### src/rtl/pc_sequencer_if.sv
// Sequencer-side bundle: stall/redirect controls in, fetch address and status out.
// STALL_COUNT_EN adds the stall_cycles counter output.
interface pc_sequencer_if #(
    parameter int OFFSET_W = 8
);
    logic                i_busy;
    logic                d_busy;
    logic                jump_en;
    logic                branch_en;
    logic [OFFSET_W-1:0] offset;
    logic [31:0]         pc;
    logic                pc_valid;
    logic                stall;
    logic                redirect_pending;
`ifdef STALL_COUNT_EN
    logic [15:0]         stall_cycles;
`endif

    modport master (
        output i_busy, d_busy, jump_en, branch_en, offset,
        input  pc, pc_valid, stall, redirect_pending
`ifdef STALL_COUNT_EN
        , input stall_cycles
`endif
    );

    modport slave (
        input  i_busy, d_busy, jump_en, branch_en, offset,
        output pc, pc_valid, stall, redirect_pending
`ifdef STALL_COUNT_EN
        , output stall_cycles
`endif
    );
endinterface

### src/rtl/pc_sequencer.sv
// Program-counter sequencer: PC+4 / PC-relative redirect, holds on cache busy, one-edge latency.
// A redirect seen on the edge that enters a stall is parked and applied on release; STALL_COUNT_EN adds a saturating stall counter.
module pc_sequencer #(
    parameter logic [31:0] RESET_PC = 32'hFFFF_FFFC,
    parameter int          OFFSET_W = 8
) (
    input  logic           CLK,
    input  logic           RESET_N,
    pc_sequencer_if.slave  bus
);
    typedef enum logic [1:0] {HOLD, RUN, STALL} state_t;

    state_t      state;
    logic [31:0] pc_q;
    logic        valid_q;
    logic        pend_q;
    logic [31:0] pend_tgt;
    logic        stall;
    logic        redir;
    logic [31:0] seq;
    logic [31:0] off_ext;
    logic [31:0] tgt;
`ifdef STALL_COUNT_EN
    logic [15:0] cnt_q;
`endif

    assign stall   = bus.i_busy | bus.d_busy;
    // J and BEQ share one target formula, so jump priority needs no mux
    assign redir   = bus.jump_en | bus.branch_en;
    assign seq     = pc_q + 32'd4;
    assign off_ext = {{(32-OFFSET_W){bus.offset[OFFSET_W-1]}}, bus.offset};
    assign tgt     = seq + (off_ext << 2);

    always_ff @(posedge CLK or negedge RESET_N) begin
        if (!RESET_N) begin
            state    <= HOLD;
            pc_q     <= RESET_PC;
            valid_q  <= 1'b0;
            pend_q   <= 1'b0;
            pend_tgt <= '0;
`ifdef STALL_COUNT_EN
            cnt_q    <= '0;
`endif
        end else begin
`ifdef STALL_COUNT_EN
            if (valid_q && stall && cnt_q != 16'hFFFF)
                cnt_q <= cnt_q + 16'd1;
`endif
            case (state)
                HOLD: begin
                    pc_q    <= seq;
                    valid_q <= 1'b1;
                    state   <= RUN;
                end
                RUN: begin
                    if (!stall) begin
                        pc_q <= redir ? tgt : seq;
                    end else begin
                        if (redir) begin
                            pend_tgt <= tgt;
                            pend_q   <= 1'b1;
                        end
                        state <= STALL;
                    end
                end
                STALL: begin
                    // decoder output is stale here; only the parked target counts
                    if (!stall) begin
                        if (pend_q) begin
                            pc_q   <= pend_tgt;
                            pend_q <= 1'b0;
                        end else begin
                            pc_q <= seq;
                        end
                        state <= RUN;
                    end
                end
                default: state <= HOLD;
            endcase
        end
    end

    assign bus.pc               = pc_q;
    assign bus.pc_valid         = valid_q;
    assign bus.stall            = stall;
    assign bus.redirect_pending = pend_q;
`ifdef STALL_COUNT_EN
    assign bus.stall_cycles     = cnt_q;
`endif
endmodule

### src/flat_wrapper.sv
// flat-port wrapper written by rule: the top's interface ports become plain ports
module pc_sequencer_flat 
#(
    parameter logic [31:0] RESET_PC = 32'hFFFF_FFFC,
    parameter int          OFFSET_W = 8
)
  (CLK, RESET_N, bus_i_busy, bus_d_busy, bus_jump_en, bus_branch_en, bus_offset, bus_pc, bus_pc_valid, bus_stall, bus_redirect_pending);
  pc_sequencer_if #(.OFFSET_W(OFFSET_W)) bus_i ();
  input  logic CLK;
  input  logic RESET_N;
  input wire logic [$bits(bus_i.i_busy)-1:0] bus_i_busy;
  input wire logic [$bits(bus_i.d_busy)-1:0] bus_d_busy;
  input wire logic [$bits(bus_i.jump_en)-1:0] bus_jump_en;
  input wire logic [$bits(bus_i.branch_en)-1:0] bus_branch_en;
  input wire logic [$bits(bus_i.offset)-1:0] bus_offset;
  output wire logic [$bits(bus_i.pc)-1:0] bus_pc;
  output wire logic [$bits(bus_i.pc_valid)-1:0] bus_pc_valid;
  output wire logic [$bits(bus_i.stall)-1:0] bus_stall;
  output wire logic [$bits(bus_i.redirect_pending)-1:0] bus_redirect_pending;
  assign bus_i.i_busy = bus_i_busy;
  assign bus_i.d_busy = bus_d_busy;
  assign bus_i.jump_en = bus_jump_en;
  assign bus_i.branch_en = bus_branch_en;
  assign bus_i.offset = bus_offset;
  assign bus_pc = bus_i.pc;
  assign bus_pc_valid = bus_i.pc_valid;
  assign bus_stall = bus_i.stall;
  assign bus_redirect_pending = bus_i.redirect_pending;
  pc_sequencer #(.RESET_PC(RESET_PC), .OFFSET_W(OFFSET_W)) u_core (.CLK(CLK), .RESET_N(RESET_N), .bus(bus_i));
endmodule
### config.mk
export PLATFORM = ihp-sg13g2
export DESIGN_NAME = pc_sequencer_flat
export DESIGN_NICKNAME = d
export VERILOG_FILES = /design/src/rtl/pc_sequencer_if.sv /design/src/rtl/pc_sequencer.sv /design/src/flat_wrapper.sv
export SDC_FILE = /design/constraint.sdc
export NUM_CORES = 1
export LEC_CHECK = 0
export ABC_CLOCK_PERIOD_IN_PS = 2550
export BUFFER_PORTS_ARGS = -buffer_cell sg13g2_buf_2
export CELL_PAD_IN_SITES_DETAIL_PLACEMENT = 1
export CELL_PAD_IN_SITES_GLOBAL_PLACEMENT = 2
export CORE_MARGIN = 24
export CORE_UTILIZATION = 35
export CTS_CLUSTER_DIAMETER = 80
export DETAILED_ROUTE_END_ITERATION = 10
export PLACE_DENSITY_LB_ADDON = 0.08
export SYNTH_ARGS = -nofsm -noshare
export SYNTH_HDL_FRONTEND = slang
export SYNTH_SLANG_ARGS = --single-unit
export TNS_END_PERCENT = 50
### constraint.sdc
create_clock -name CLK -period 2.55 [get_ports CLK]
set_clock_uncertainty 0.15 [all_clocks]
set_input_delay 0.255 -clock CLK [delete_from_list [all_inputs] [get_ports CLK]]
set_output_delay 0.255 -clock CLK [all_outputs]
set_load 0.03 [all_outputs]
### ihp-sg13g2_excerpts/config.mk
# Some lines of ihp-sg13g2/config.mk
# The design's config.mk overrides what is set with ?=.
export DONT_USE_CELLS += \
sg13g2_lgcp_1 \
sg13g2_sighold \
sg13g2_slgcp_1 \
sg13g2_dfrbp_2
export IO_PLACER_V ?= Metal2
export IO_PLACER_H ?= Metal3
export MIN_ROUTING_LAYER    ?= Metal2
export MAX_ROUTING_LAYER    ?= Metal5
### ihp-sg13g2_excerpts/tech.lef
# Some lines of ihp-sg13g2/lef/sg13g2_tech.lef
LAYER Metal1
  TYPE ROUTING ;
  DIRECTION HORIZONTAL ;
  PITCH 0.42 ;
  WIDTH 0.16 ;
END Metal1
LAYER Metal2
  TYPE ROUTING ;
  DIRECTION VERTICAL ;
  PITCH 0.48 ;
  WIDTH 0.20 ;
END Metal2
LAYER Metal3
  TYPE ROUTING ;
  DIRECTION HORIZONTAL ;
  PITCH 0.42 ;
  WIDTH 0.20 ;
END Metal3
LAYER Metal4
  TYPE ROUTING ;
  DIRECTION VERTICAL ;
  PITCH 0.48 ;
  WIDTH 0.20 ;
END Metal4
LAYER Metal5
  TYPE ROUTING ;
  DIRECTION HORIZONTAL ;
  PITCH 0.42 ;
  WIDTH 0.20 ;
END Metal5
# Some lines of ihp-sg13g2/lef/sg13g2_stdcell.lef
SITE CoreSite
  CLASS CORE ;
  SIZE 0.48 BY 3.78 ;
END CoreSite
### ihp-sg13g2_excerpts/setRC.tcl
# Some lines of ihp-sg13g2/setRC.tcl
# kohm/um and pF/um, for estimates until the routed wires are extracted.
set_layer_rc -layer Metal2 -resistance 2.53519E-03 -capacitance 1.69121E-04
set_layer_rc -layer Metal3 -resistance 1.54329E-03 -capacitance 1.82832E-04
set_layer_rc -layer Metal4 -resistance 6.31424E-04 -capacitance 1.66454E-04
set_layer_rc -layer Metal5 -resistance 6.84051E-04 -capacitance 8.57431E-05
set_wire_rc -signal -resistance 2.07259E-03 -capacitance 1.73072E-04
set_wire_rc -clock -resistance 2.48603E-03 -capacitance 1.44812E-04
### ihp-sg13g2_excerpts/cells.lib
/* Excerpt of the cell library that the flow read, with its values unchanged. It holds, for a
   selection of cell families, the type with the most total area after synthesis of the first run.
   Some cells of the worst setup path after synthesis of the first run are included. Some of that
   path's arcs have their delay table, with only the index points near the path's slews and loads.
   Where several tables fit an arc's edges, the slowest sets its delay; tables that set no delay on
   this path are left out. Further tables are examples, with their first few index points only.
   Other cells, attributes and tables are omitted. */
/* ihp-sg13g2/lib/sg13g2_stdcell_typ_1p20V_25C.lib */
library (sg13g2_stdcell_typ_1p20V_25C) {
  delay_model : table_lookup;
  capacitive_load_unit (1,pf);
  leakage_power_unit : "1pW";
  time_unit : "1ns";
  voltage_unit : "1V";
  nom_temperature : 25;
  nom_voltage : 1.2;
  operating_conditions (sg13g2_stdcell_typ_1p20V_25C) {
    process : 1;
    temperature : 25;
    voltage : 1.2;
  }
  power_lut_template (POWER_7x7ds1) {
    variable_1 : input_transition_time;
    variable_2 : total_output_net_capacitance;
  }
  lu_table_template (TIMING_DELAY_7x7ds1) {
    variable_1 : input_net_transition;
    variable_2 : total_output_net_capacitance;
  }
  power_lut_template (passive_POWER_7x1ds1) {
    variable_1 : input_transition_time;
  }
  cell (sg13g2_a221oi_1) {
    area : 14.5152;
    pin (Y) {
      direction : "output";
      function : "!((A1*A2)+(B1*B2)+C1)";
      timing () {
        related_pin : "A1";
        timing_sense : negative_unate;
        timing_type : combinational;
        when : "(A2 * B1 * !B2 * !C1)";
        cell_rise (TIMING_DELAY_7x7ds1) {
          index_1 ("0.0186, 0.0966");
          index_2 ("0.001, 0.0234");
          values ( \
            "0.10679, 0.30735", \
            "0.135137, 0.3378" \
          );
        }
      }
    }
    pin (A1) {
      direction : "input";
      capacitance : 0.00296655;
    }
    pin (A2) {
      direction : "input";
      capacitance : 0.00300247;
    }
    pin (B1) {
      direction : "input";
      capacitance : 0.00292453;
    }
    pin (B2) {
      direction : "input";
      capacitance : 0.00302059;
    }
    pin (C1) {
      direction : "input";
      capacitance : 0.0028559;
    }
  }
  cell (sg13g2_buf_2) {
    area : 9.072;
    pin (X) {
      direction : "output";
      function : "A";
      timing () {
        related_pin : "A";
        timing_sense : positive_unate;
        timing_type : combinational;
        cell_rise (TIMING_DELAY_7x7ds1) {
          index_1 ("0.0186, 0.0966, 0.174");
          index_2 ("0.001, 0.0468, 0.078");
          values ( \
            "0.0560683, 0.126202, 0.169967", \
            "0.0935084, 0.164723, 0.20844", \
            "0.117733, 0.190429, 0.234213" \
          );
        }
      }
    }
    pin (A) {
      direction : "input";
      capacitance : 0.00261926;
    }
  }
  cell (sg13g2_dfrbpq_1) {
    area : 48.9888;
    cell_leakage_power : 510.516;
    pin (Q) {
      direction : "output";
      function : "IQ";
      timing () {
        related_pin : "CLK";
        timing_sense : non_unate;
        timing_type : rising_edge;
        cell_fall (TIMING_DELAY_7x7ds1) {
          index_1 ("0.0186, 0.0966");
          index_2 ("0.001, 0.0234");
          values ( \
            "0.154285, 0.209118", \
            "0.191894, 0.246853" \
          );
        }
      }
    }
    pin (CLK) {
      direction : "input";
      capacitance : 0.00276968;
      internal_power () {
        rise_power (passive_POWER_7x1ds1) {
          index_1 ("0.0186, 0.0966, 0.174");
          values ( \
            "0.0110468, 0.0106605, 0.0106869" \
          );
        }
      }
    }
    pin (D) {
      direction : "input";
      capacitance : 0.00141962;
    }
    pin (RESET_B) {
      direction : "input";
      capacitance : 0.00508666;
    }
    ff (IQ,IQN) {
      clear : "RESET_B'";
      clocked_on : "CLK";
      next_state : "D";
    }
  }
  cell (sg13g2_mux2_1) {
    area : 18.144;
    pin (X) {
      direction : "output";
      function : "(!S*A0)+(S*A1)";
      timing () {
        related_pin : "S";
        timing_sense : negative_unate;
        timing_type : combinational;
        when : "(A0 * !A1)";
        cell_fall (TIMING_DELAY_7x7ds1) {
          index_1 ("0.0186, 0.0966, 0.174");
          index_2 ("0.001, 0.0234, 0.039");
          values ( \
            "0.138607, 0.204684, 0.240811", \
            "0.171992, 0.237997, 0.274246", \
            "0.193266, 0.259153, 0.295551" \
          );
        }
      }
    }
    pin (A0) {
      direction : "input";
      capacitance : 0.00278055;
    }
    pin (A1) {
      direction : "input";
      capacitance : 0.00288461;
    }
    pin (S) {
      direction : "input";
      capacitance : 0.00505031;
    }
  }
  cell (sg13g2_nand2_1) {
    area : 7.2576;
    cell_leakage_power : 81.2456;
    pin (Y) {
      direction : "output";
      function : "!(A*B)";
    }
    pin (A) {
      direction : "input";
      capacitance : 0.00288593;
    }
    pin (B) {
      direction : "input";
      capacitance : 0.00297812;
    }
  }
  cell (sg13g2_nor2b_1) {
    area : 9.072;
    pin (Y) {
      direction : "output";
      function : "!(A+!B_N)";
      timing () {
        related_pin : "B_N";
        timing_sense : positive_unate;
        timing_type : combinational;
        cell_rise (TIMING_DELAY_7x7ds1) {
          index_1 ("0.0186, 0.0966");
          index_2 ("0.001, 0.0234");
          values ( \
            "0.0718906, 0.203199", \
            "0.105429, 0.236985" \
          );
        }
      }
    }
    pin (A) {
      direction : "input";
      capacitance : 0.00292348;
    }
    pin (B_N) {
      direction : "input";
      capacitance : 0.00226593;
    }
  }
  cell (sg13g2_o21ai_1) {
    area : 9.072;
    cell_leakage_power : 126.64;
    pin (Y) {
      direction : "output";
      function : "!((A1+A2)*B1)";
      timing () {
        related_pin : "A2";
        timing_sense : negative_unate;
        timing_type : combinational;
        cell_fall (TIMING_DELAY_7x7ds1) {
          index_1 ("0.0186, 0.0966");
          index_2 ("0.001, 0.0234");
          values ( \
            "0.0393224, 0.133673", \
            "0.0625656, 0.168741" \
          );
        }
      }
      internal_power () {
        related_pin : "B1";
        rise_power (POWER_7x7ds1) {
          index_1 ("0.0186, 0.0966");
          index_2 ("0.001, 0.0234, 0.039");
          values ( \
            "0.00172614, 0.00224959, 0.00224182", \
            "0.00156982, 0.00200902, 0.00204874" \
          );
        }
      }
    }
    pin (A1) {
      direction : "input";
      capacitance : 0.00337155;
    }
    pin (A2) {
      direction : "input";
      capacitance : 0.0033406;
    }
    pin (B1) {
      direction : "input";
      capacitance : 0.00320963;
    }
  }
  cell (sg13g2_or4_1) {
    area : 14.5152;
    pin (X) {
      direction : "output";
      function : "(A+B+C+D)";
      timing () {
        related_pin : "A";
        timing_sense : positive_unate;
        timing_type : combinational;
        cell_fall (TIMING_DELAY_7x7ds1) {
          index_1 ("0.0186, 0.0966");
          index_2 ("0.001, 0.0234");
          values ( \
            "0.186325, 0.273292", \
            "0.21251, 0.299456" \
          );
        }
      }
    }
    pin (A) {
      direction : "input";
      capacitance : 0.00258785;
    }
    pin (B) {
      direction : "input";
      capacitance : 0.00249715;
    }
    pin (C) {
      direction : "input";
      capacitance : 0.00246439;
    }
    pin (D) {
      direction : "input";
      capacitance : 0.00238229;
    }
  }
  cell (sg13g2_xnor2_1) {
    area : 14.5152;
    cell_leakage_power : 194.767;
    pin (Y) {
      direction : "output";
      function : "!(A^B)";
    }
    pin (A) {
      direction : "input";
      capacitance : 0.00562179;
    }
    pin (B) {
      direction : "input";
      capacitance : 0.00508831;
    }
  }
}
* The excerpt's cells in the synthesized netlist of the first run *
cells by type
  cell type         count  area of all instances (µm²)
  dfrbpq_1          68     3,331.2
  o21ai_1           105    952.6
  xnor2_1           53     769.3
  nand2_1           76     551.6
  mux2_1            20     362.9
  a221oi_1          18     261.3
  nor2b_1           11     99.8
  or4_1             5      72.6
  buf_2             3      27.2
  other types (26)  452    4,222.6
  total             811    10,651.1

* Slew, load and delay along the worst setup path after synthesis of the first run *
No wires, ideal clock.

start of the path
  path type = register to register
  launch clock arrival = 0.0000 ns

arcs
  cell type  timing arc  transitions   slew at the input (ns)  load capacitance (pF)  cell delay (ns)
  dfrbpq_1   CLK to Q    rise to fall  0.0000                  0.0084                 0.1635
  buf_8      A to X      fall to fall  0.0358                  0.0291                 0.0812
  or4_1      A to X      fall to fall  0.0270                  0.0036                 0.1990
  buf_4      A to X      fall to fall  0.0438                  0.0227                 0.0897
  or3_1      A to X      fall to fall  0.0330                  0.0022                 0.1421
  buf_1      A to X      fall to fall  0.0323                  0.0286                 0.1254
  o21ai_1    A1 to Y     fall to rise  0.0952                  0.0035                 0.1130
  o21ai_1    A2 to Y     rise to fall  0.0786                  0.0026                 0.0644
  a21o_1     B1 to X     fall to fall  0.0380                  0.0088                 0.1207
  or3_1      B to X      fall to fall  0.0445                  0.0022                 0.1416
  buf_1      A to X      fall to fall  0.0336                  0.0176                 0.1000
  a221oi_1   A1 to Y     fall to rise  0.0630                  0.0027                 0.1379
  buf_2      A to X      rise to rise  0.1046                  0.0198                 0.1253
  nor2b_1    B_N to Y    rise to rise  0.0542                  0.0051                 0.1112
  mux2_1     S to X      rise to fall  0.0743                  0.0103                 0.1898
  and3_1     C to X      fall to fall  0.0564                  0.0030                 0.0930
  nor4_1     B to Y      fall to rise  0.0254                  0.0014                 0.1180

at the end point
  arrival = 2.1158 ns
  data required time = 2.2616 ns
  setup slack = 0.1458 ns

==> results of run 1 <==
-- critical path: cells and delay by family (launching register included) --
| kind | cells | cell delay (ns) |
|---|---|---|
| AO/OA/AOI/OAI | 4 | 0.68 |
| buffers and inverters | 3 | 0.37 |
| flip-flops | 1 | 0.19 |
| multiplexers | 1 | 0.20 |
| AND/OR/NAND/NOR | 6 | 0.70 |
-- layout make-up --
cell class | instances | area (µm²) | area share
Inverter | 46 | 252 | 0.0201
Clock buffer | 17 | 749 | 0.0598
Multi-Input combinational cell | 619 | 6520 | 0.520
Sequential cell | 68 | 3330 | 0.266
Timing Repair Buffer | 190 | 1610 | 0.129
Clock inverter | 12 | 65.3 | 0.00521
-- flip-flops by register name (all words and copies together), names as in the netlist --
signal / flops
u_core.bus.pc: 32
u_core.bus.pc_valid: 1
u_core.bus.redirect_pending: 1
u_core.pend_tgt: 32
u_core.state: 2
-- final timing paths --
check	startpoint	end	slack, ns	cells after the start
hold / removal	bus_d_busy	u_core.state[1]	0.03	3
hold reg to reg	u_core.bus.pc_valid	u_core.bus.pc_valid	0.13	2
setup / recovery	u_core.bus.pc[2]	u_core.bus.pc[22]	0.11	14
min in group asynchronous	RESET_N	u_core.pend_tgt[23]	0.08	1
setup reg to reg	u_core.bus.pc[2]	u_core.bus.pc[22]	0.11	14
max in group asynchronous	RESET_N	u_core.bus.redirect_pending	1.47	4
-- per-layer routing --
| metal | vias to the layer above | global-route usage |
|---|---|---|
| Metal3 | 100 | 0.135 |
| Metal1 | 3167 | - |
| Metal2 | 2989 | 0.197 |
| Metal4 | 0 | 0 |
| Metal5 | - | 0 |
-- kinds of logic (layout without fill, tap and decap cells) --
family | Yosys count | after routing | synth area share
buffers and inverters | 124 | 265 | 0.0845
flip-flops | 68 | 68 | 0.313
XOR/XNOR | 62 | 62 | 0.0845
AO/OA/AOI/OAI | 219 | 219 | 0.210
multiplexers | 20 | 20 | 0.0341
AND/OR/NAND/NOR | 318 | 318 | 0.274
-- power by group --
part | total, µW | internal [µW] | switching [µW]
clock network | 1370 | 953 | 420
registers | 2350 | 2110 | 249
logic | 3610 | 1320 | 2290
-- cells in the final DEF, fill, tap and decap left out, types with 13 or more instances in the layout --
cell type | netlist | final
a21o_1 | 24 | 23
a21oi_1 | 37 | 34
a221oi_1 | 18 | 18
a22oi_1 | 34 | 34
and2_1 | 15 | 14
buf_1 | 68 | 118
buf_16 | 0 | 16
buf_2 | 3 | 61
dfrbpq_1 | 68 | 67
inv_1 | 46 | 57
mux2_1 | 20 | 18
nand2_1 | 76 | 74
nand2b_1 | 14 | 13
nand3_1 | 27 | 27
nor2_1 | 61 | 59
nor3_1 | 28 | 26
o21ai_1 | 105 | 105
or2_1 | 13 | 13
xnor2_1 | 53 | 53
-- repair_timing --
action / in CTS / in global routing
hold buffers: 0 / 0
gates resized for setup: 0 / 37
setup buffers: 1 / 23
endpoints found under the setup margin: 5 / 28
pin swaps: 3 / 25
gates cloned: 0 / 0
-- stage by stage --
stage / power, µW / hold slack, ns / cells / utilization / cell area, µm²
global route: 7840 / 0.0169 / 952 / 0.423 / 12500
floorplan: 4720 / 0.112 / 811 / - / 10700
detailed placement: 5850 / 0.123 / 899 / 0.383 / 11400
finish: 7340 / 0.0306 / 952 / 0.423 / 12500
global placement: 5780 / 0.120 / 899 / 0.383 / 11400
CTS: 7250 / 0.00923 / 929 / 0.411 / 12200
==> run summary, run 1 <==
Placement Rows -> 45
Period Utilization, post-route -> 0.958
RSZ-0062 raised after global routing -> yes
Synth area leaders -> dfrbpq_1 (31%), o21ai_1 (8.9%), xnor2_1 (7.2%)
ant diodes -> 0
Final nets -> 956
CTS tree -> built
Crit path arrival time -> 2.46 ns
critical path class -> flop to flop
WL Metal2 -> 15500 µm
worst hold path type -> input port to flop
measured slew at the worst slew-check pin -> 0.352 ns
Max-Cap Viols -> 0
root buf cell -> buf_8
Metal4 WL -> 620 µm
CP endpoint kind -> flop
Critical-path top delay cell -> a221oi_1
Worst-Skew Late Latency -> 0.30 ns
ys flop type -> dfrbpq_1
GPL Wtd Cong -> 0.489
cell with the most instances after synthesis -> o21ai_1
share of the synthesized area in the top cell type -> 0.313
Worst EP required -> 2.57 ns
via count -> 6256
final hold vios -> 0
Max Clock Freq -> 0.409 GHz
max_slew headroom -> 0.860
largest stage delay on the critical path -> 0.25 ns
Die Y -> 222 µm
CP Launch Type -> flop
Synth Register Bits -> 68
DRT iter0 DRCs -> 297
initial core utilization -> 0.359
post-place setup slack -> -0.0953 ns
commonest cells in the netlist -> o21ai_1 (105), nand2_1 (76), buf_1 (68), dfrbpq_1 (68), nor2_1 (61)
PD cells -> 586 nW/µm²
H-tree depth -> 4
Core Area -> 29600 µm²
post-route setup TNS -> 0 ns
LEAKAGE -> 1.04 µW
TritonRoute pass-1 iters -> 4
# fillers -> 2195
CP Cell Sequence -> buf_8 -> nand2b_2 -> a221oi_1 -> buf_1 -> or3_1 -> a22oi_1 -> nand3b_1 -> a21o_2 -> a221oi_1 -> buf_2 -> nor2b_2 -> mux2_2 -> nor4_1 -> nor4_2
setup violators final -> 0
vias per inst -> 6.57
first-pass GRT wire length -> 45800 µm
Final Critical Period -> 2.44 ns
uppermost layer routed -> Metal4
crit path max fanout -> 7
Cell variety after synth -> 35
share of cells above drive strength 1 -> 0.131
DRC -> 0
status -> finished with violations
die footprint -> 49500 µm²
Die Wd -> 222 µm
n_taps -> 0
synth-to-layout area growth -> 17.7%
clk slew on worst S/H paths -> 0.03 ns
Final Max Tran Viols -> 0
number of global-route vias before repair -> 6579
max-fanout violation count -> 1
Ys Warns -> 1
DP HPWL -> 23700 µm
DR WL Metal3 -> 13800 µm
number of buffers created by CTS -> 17
Remaining Overflow, GRT -> 0
GRT Total Usage -> 0.0814
syn nets -> 825
# IOs -> 49
largest net degree at the start of global routing -> 17
CP most frequent cell -> a221oi_1
clk buf depth -> 2
post-synthesis sequential area ratio -> 0.313
Total Routed Length -> 29900 µm
Syn Area/Cell -> 13.1 µm²
failing checks -> fanout limit
drt wl/cell -> 31.5 µm
number of I/O port buffers -> 48
clock sink total -> 68
final worst slack -> 0.107 ns
post-synth top area cell -> dfrbpq_1
VDD IR-drop max -> 13.9 mV
initial antenna violation count -> 0
synthesized cell area -> 10700 µm²
post-route antenna net violation count -> 0
cell count after synthesis -> 811
No activity file was read; power rests on OpenSTA's default activity.
==> inputs of run 2 (changes only) <==
==> constraint.sdc (replaced) <==
create_clock -name CLK -period 2.55 [get_ports CLK]
set_clock_uncertainty 0.15 [all_clocks]
set_input_delay 0.1275 -clock CLK [delete_from_list [all_inputs] [get_ports CLK]]
set_output_delay 0.1275 -clock CLK [all_outputs]
set_load 0.03 [all_outputs]
==> run summary, run 2 (synthesis results as in run 1) <==
clk buf depth -> 2
ant diodes -> 0
# IOs -> 49
DRC -> 0
commonest non-fill, non-tap cells in the layout -> buf_1 (133), o21ai_1 (105), nand2_1 (74)
Placement Rows -> 45
initial core utilization -> 0.359
Final Util -> 0.424
final hold vios -> 0
Total Routed Length -> 30100 µm
synth-to-layout area growth -> 18.1%
die footprint -> 49500 µm²
worst path bufs/invs -> 4
CP top delay family -> simple AND/OR/NAND/NOR gates
max-fanout violation count -> 1
Remaining Overflow, GRT -> 0
post-place setup slack -> -0.123 ns
crit path max fanout -> 7
status -> finished with violations
GPL Wtd Cong -> 0.490
GRT Total Usage -> 0.0820
critical path class -> flop to flop
Worst-Skew Late Latency -> 0.31 ns
LEAKAGE -> 1.04 µW
Core Area -> 29600 µm²
Die Y -> 222 µm
measured slew at the worst slew-check pin -> 0.434 ns
CTS tree -> built
VDD IR-drop max -> 7.40 mV
CP Cell Sequence -> or4_1 -> buf_4 -> nor3_2 -> buf_2 -> nand3_1 -> buf_4 -> nor3_2 -> nand2_2 -> buf_1 -> or4_1 -> nor2_2 -> xnor2_1 -> o21ai_1 -> a21o_1 -> a221oi_1
failing checks -> fanout limit
Crit path arrival time -> 2.49 ns
vias per inst -> 6.58
post-route antenna net violation count -> 0
Final nets -> 971
Max-Cap Viols -> 0
Period Utilization, post-route -> 0.969
max_slew headroom -> 0.827
RSZ-0062 raised after global routing -> yes
initial antenna violation count -> 0
number of buffers created by CTS -> 17
Final Critical Period -> 2.47 ns
setup violators final -> 0
PD cells -> 582 nW/µm²
drt wl/cell -> 31.1 µm
CP Launch Type -> flop
largest net degree at the start of global routing -> 17
final worst slack -> 0.0782 ns
DP HPWL -> 23900 µm
Max Clock Freq -> 0.405 GHz
Worst EP required -> 2.56 ns
most common cell after layout, fill and taps aside -> buf_1
DRT iter0 DRCs -> 318
TritonRoute pass-1 iters -> 4
H-tree depth -> 4
clock sink total -> 68
share of cells above drive strength 1 -> 0.120
Die Wd -> 222 µm
first-pass GRT wire length -> 46700 µm
n_taps -> 0
root buf cell -> buf_8
Final Max Tran Viols -> 0
number of global-route vias before repair -> 6728
CP endpoint kind -> flop
worst hold path type -> input port to flop
clk slew on worst S/H paths -> 0.03 ns
largest stage delay on the critical path -> 0.24 ns
via count -> 6365
Critical-path top delay cell -> or4_1
number of I/O port buffers -> 48
==> run 2: cell types whose count changed in the layout (fill, tap and decap cells not counted), sizes merged <==
cell / change
buf: +12
dlygate4sd3: +3
==> run 2: routing by layer <==
metal	global-route usage	vias to the layer above	part of all wire	wire (µm)
Metal1	-	3177	-	-
Metal3	0.131	130	0.44	13300
Metal5	0	-	0	0
Metal4	0.00314	0	0.029	866
Metal2	0.201	3058	0.53	15900
==> run 2: worst paths after layout <==
check	slack, ns	endpoint	cells past startpoint	startpoint
worst min-delay path	0.07	u_core.pend_tgt[4]	4	bus_offset[2]
min in group asynchronous	0.29	u_core.pend_tgt[19]	2	RESET_N
max in group asynchronous	1.25	u_core.bus.pc[3]	5	RESET_N
worst min register to register	0.14	u_core.bus.pc_valid	2	u_core.bus.pc_valid
worst max register to register	0.08	u_core.bus.pc[31]	15	u_core.bus.pc[4]
worst max-delay path	0.08	u_core.bus.pc[31]	15	u_core.bus.pc[4]
==> run 2: repair_timing <==
item	CTS	global route
endpoints found under the hold margin	7	0
hold buffers	3	0
gates resized for setup	3	26
pin swaps	7	23
setup endpoints to repair	15	28
setup buffers	6	22
==> run 2: worst register-to-register path: stages (launching register included) <==
cell and delay [ns]:
dfrbpq_2 0.20, or4_1 0.20, buf_4 0.10, nor3_2 0.14, buf_2 0.16, nand3_1 0.09, buf_4 0.11, nor3_2 0.12
nand2_2 0.14, buf_1 0.10, or4_1 0.24, nor2_2 0.09, xnor2_1 0.15, o21ai_1 0.09, a21o_1 0.12, a221oi_1 0.15
==> run 2: final cells by class <==
cell class / count / area, µm²
flip-flops and latches: 68 / 3330
fillers: 2213 / 17100
repair buffers: 205 / 1690
multi-input cells: 619 / 6490
inverters: 46 / 250
clock buffers: 17 / 749
clock inverters: 12 / 65.3
==> run 2: stage by stage <==
stage          TNS (ns)  instances  total power [µW]  instance area, µm²  hold slack [ns]
2_1_floorplan         0        811              4720               10700           0.0745
3_3_place_gp     -0.308        908              5760               11400            0.123
3_5_place_dp     -0.599        908              5860               11400            0.129
4_1_cts               0        946              7280               12300           0.0531
5_1_grt          -0.375        967              7840               12600           0.0706
6_report              0        967              7320               12600           0.0695
==> run 2: report_power, final <==
part	internal, µW	switching, µW	total (µW)
clock	953	425	1380
combinational	1300	2310	3610
sequential	2110	232	2340
total	4360	2970	7320
==> inputs of run 3 (changes only) <==
ABC_CLOCK_PERIOD_IN_PS = 2800   (was 2550)
CORE_UTILIZATION = 39   (was 35)
clock period = 2.8 ns   (was 2.55 ns; I/O delays follow)
==> run summary, run 3 (synthesis results as in run 1) <==
DRC -> 0
Die Wd -> 213 µm
post-route setup TNS -> 0 ns
Reg-to-Reg End -> u_core.bus.pc[31]
area of the multi-input gates -> 6440 µm²
H-tree depth -> 4
initial core utilization -> 0.397
GPL Wtd Cong -> 0.518
ant diodes -> 0
Worst-Skew Late Latency -> 0.31 ns
Final Util -> 0.448
crit path max fanout -> 8
failing checks -> fanout limit
Period Utilization, post-route -> 0.947
final hold vios -> 0
Core Area -> 26800 µm²
flop-to-flop setup slack -> 0.15 ns
clk buf depth -> 2
GRT Total Usage -> 0.0857
Max-Cap Viols -> 0
DRT iter0 DRCs -> 360
most common cell after layout, fill and taps aside -> o21ai_1
Final nets -> 913
max-fanout violation count -> 1
CP endpoint -> u_core.bus.pc[31]
post-route antenna net violation count -> 0
Die Y -> 213 µm
Reg area -> 3330 µm²
# fillers -> 1940
vias per inst -> 6.83
max_slew headroom -> 0.760
CTS tree -> built
setup violators final -> 0
number of I/O port buffers -> 48
commonest non-fill, non-tap cells in the layout -> o21ai_1 (105), buf_1 (89), nand2_1 (76)
first-pass GRT wire length -> 44900 µm
share of cells above drive strength 1 -> 0.0968
reg2reg start -> u_core.bus.pc[3]
largest net degree at the start of global routing -> 17
Final Max Tran Viols -> 0
CP endpoint kind -> flop
Worst EP required -> 2.83 ns
Max Clock Freq -> 0.377 GHz
clk slew on worst S/H paths -> 0.03 ns
Total Routed Length -> 29000 µm
TritonRoute pass-1 iters -> 4
number of buffers created by CTS -> 17
clock sink total -> 68
initial antenna violation count -> 0
Placement Rows -> 43
via count -> 6204
VDD IR-drop max -> 9.76 mV
synth-to-layout area growth -> 13.0%
Crit path arrival time -> 2.68 ns
R2R cell count -> 12
Remaining Overflow, GRT -> 0
PD cells -> 541 nW/µm²
drt wl/cell -> 31.9 µm
die footprint -> 45500 µm²
number of global-route vias before repair -> 6590
measured slew at the worst slew-check pin -> 0.601 ns
status -> finished with violations
# IOs -> 49
Final Critical Period -> 2.65 ns
critical path class -> flop to flop
root buf cell -> buf_8
LEAKAGE -> 0.903 µW
DP HPWL -> 22800 µm
CP Launch Type -> flop
n_taps -> 0
worst hold path type -> input port to flop
Critical path origin -> u_core.bus.pc[3]
[run 3: per-layer routing]
layer / vias to the layer above / global-route usage / routed length [µm] / share of wire
Metal1: 3071 / - / - / -
Metal2: 2971 / 0.197 / 14400 / 0.50
Metal3: 160 / 0.148 / 13800 / 0.48
Metal4: 2 / 0.00284 / 755 / 0.026
Metal5: - / 0 / 7 / 0.00024
[run 3: area by class of cell]
| class | instances | area share |
|---|---|---|
| flip-flops and latches | 68 | 0.277 |
| inverters | 46 | 0.0208 |
| repair buffers | 147 | 0.0998 |
| clock inverters | 12 | 0.00543 |
| clock buffers | 17 | 0.0623 |
| multi-input cells | 619 | 0.535 |
[run 3: metrics by stage]
step	area [µm²]	power [µW]	cells	hold WS [ns]	setup slack [ns]
global placement	11100	5140	868	0.122	0.0982
global route	12000	6950	909	0.0665	-0.00989
floorplan	10700	4300	811	0.0870	0.396
finish	12000	6500	909	0.0801	0.149
detailed placement	11100	5220	868	0.130	-0.00929
CTS	12000	6510	902	0.0614	0.0484
[run 3: what timing repair did]
| action | CTS | global route |
|---|---|---|
| hold buffers | 4 | 0 |
| pin swaps | 1 | 7 |
| resized for setup | 0 | 4 |
| endpoints found under the setup margin | 1 | 16 |
| endpoints found under the hold margin | 10 | 0 |
| setup buffers | 1 | 7 |
[run 3: worst min path at each step]
stage                              startpoint             endpoint  slack, ns  cells after the start
after detailed placement  u_core.pend_tgt[28]  u_core.pend_tgt[28]       0.13                      2
after global placement    u_core.pend_tgt[16]  u_core.pend_tgt[16]       0.12                      2
final                           bus_offset[7]  u_core.pend_tgt[10]       0.08                      4
after global routing               bus_i_busy     u_core.bus.pc[1]       0.07                      4
after CTS                       bus_offset[2]   u_core.pend_tgt[4]       0.06                      4
after floorplan                       RESET_N     u_core.bus.pc[0]       0.09                      0
[run 3: power breakdown]
part	switching, µW	internal (µW)
Clock	383	869
Sequential	299	1920
Combinational	1960	1070
[run 3: worst max-delay path, cell delays in order, from the launching register on]
cell,delay (ns)
dfrbpq_1,0.25
or4_1,0.33
nor3_2,0.17
buf_2,0.16
nand3_1,0.19
nor3_2,0.16
nand2_2,0.14
or4_1,0.28
nor2_2,0.11
xnor2_1,0.23
o21ai_1,0.10
a21o_1,0.12
a221oi_1,0.13
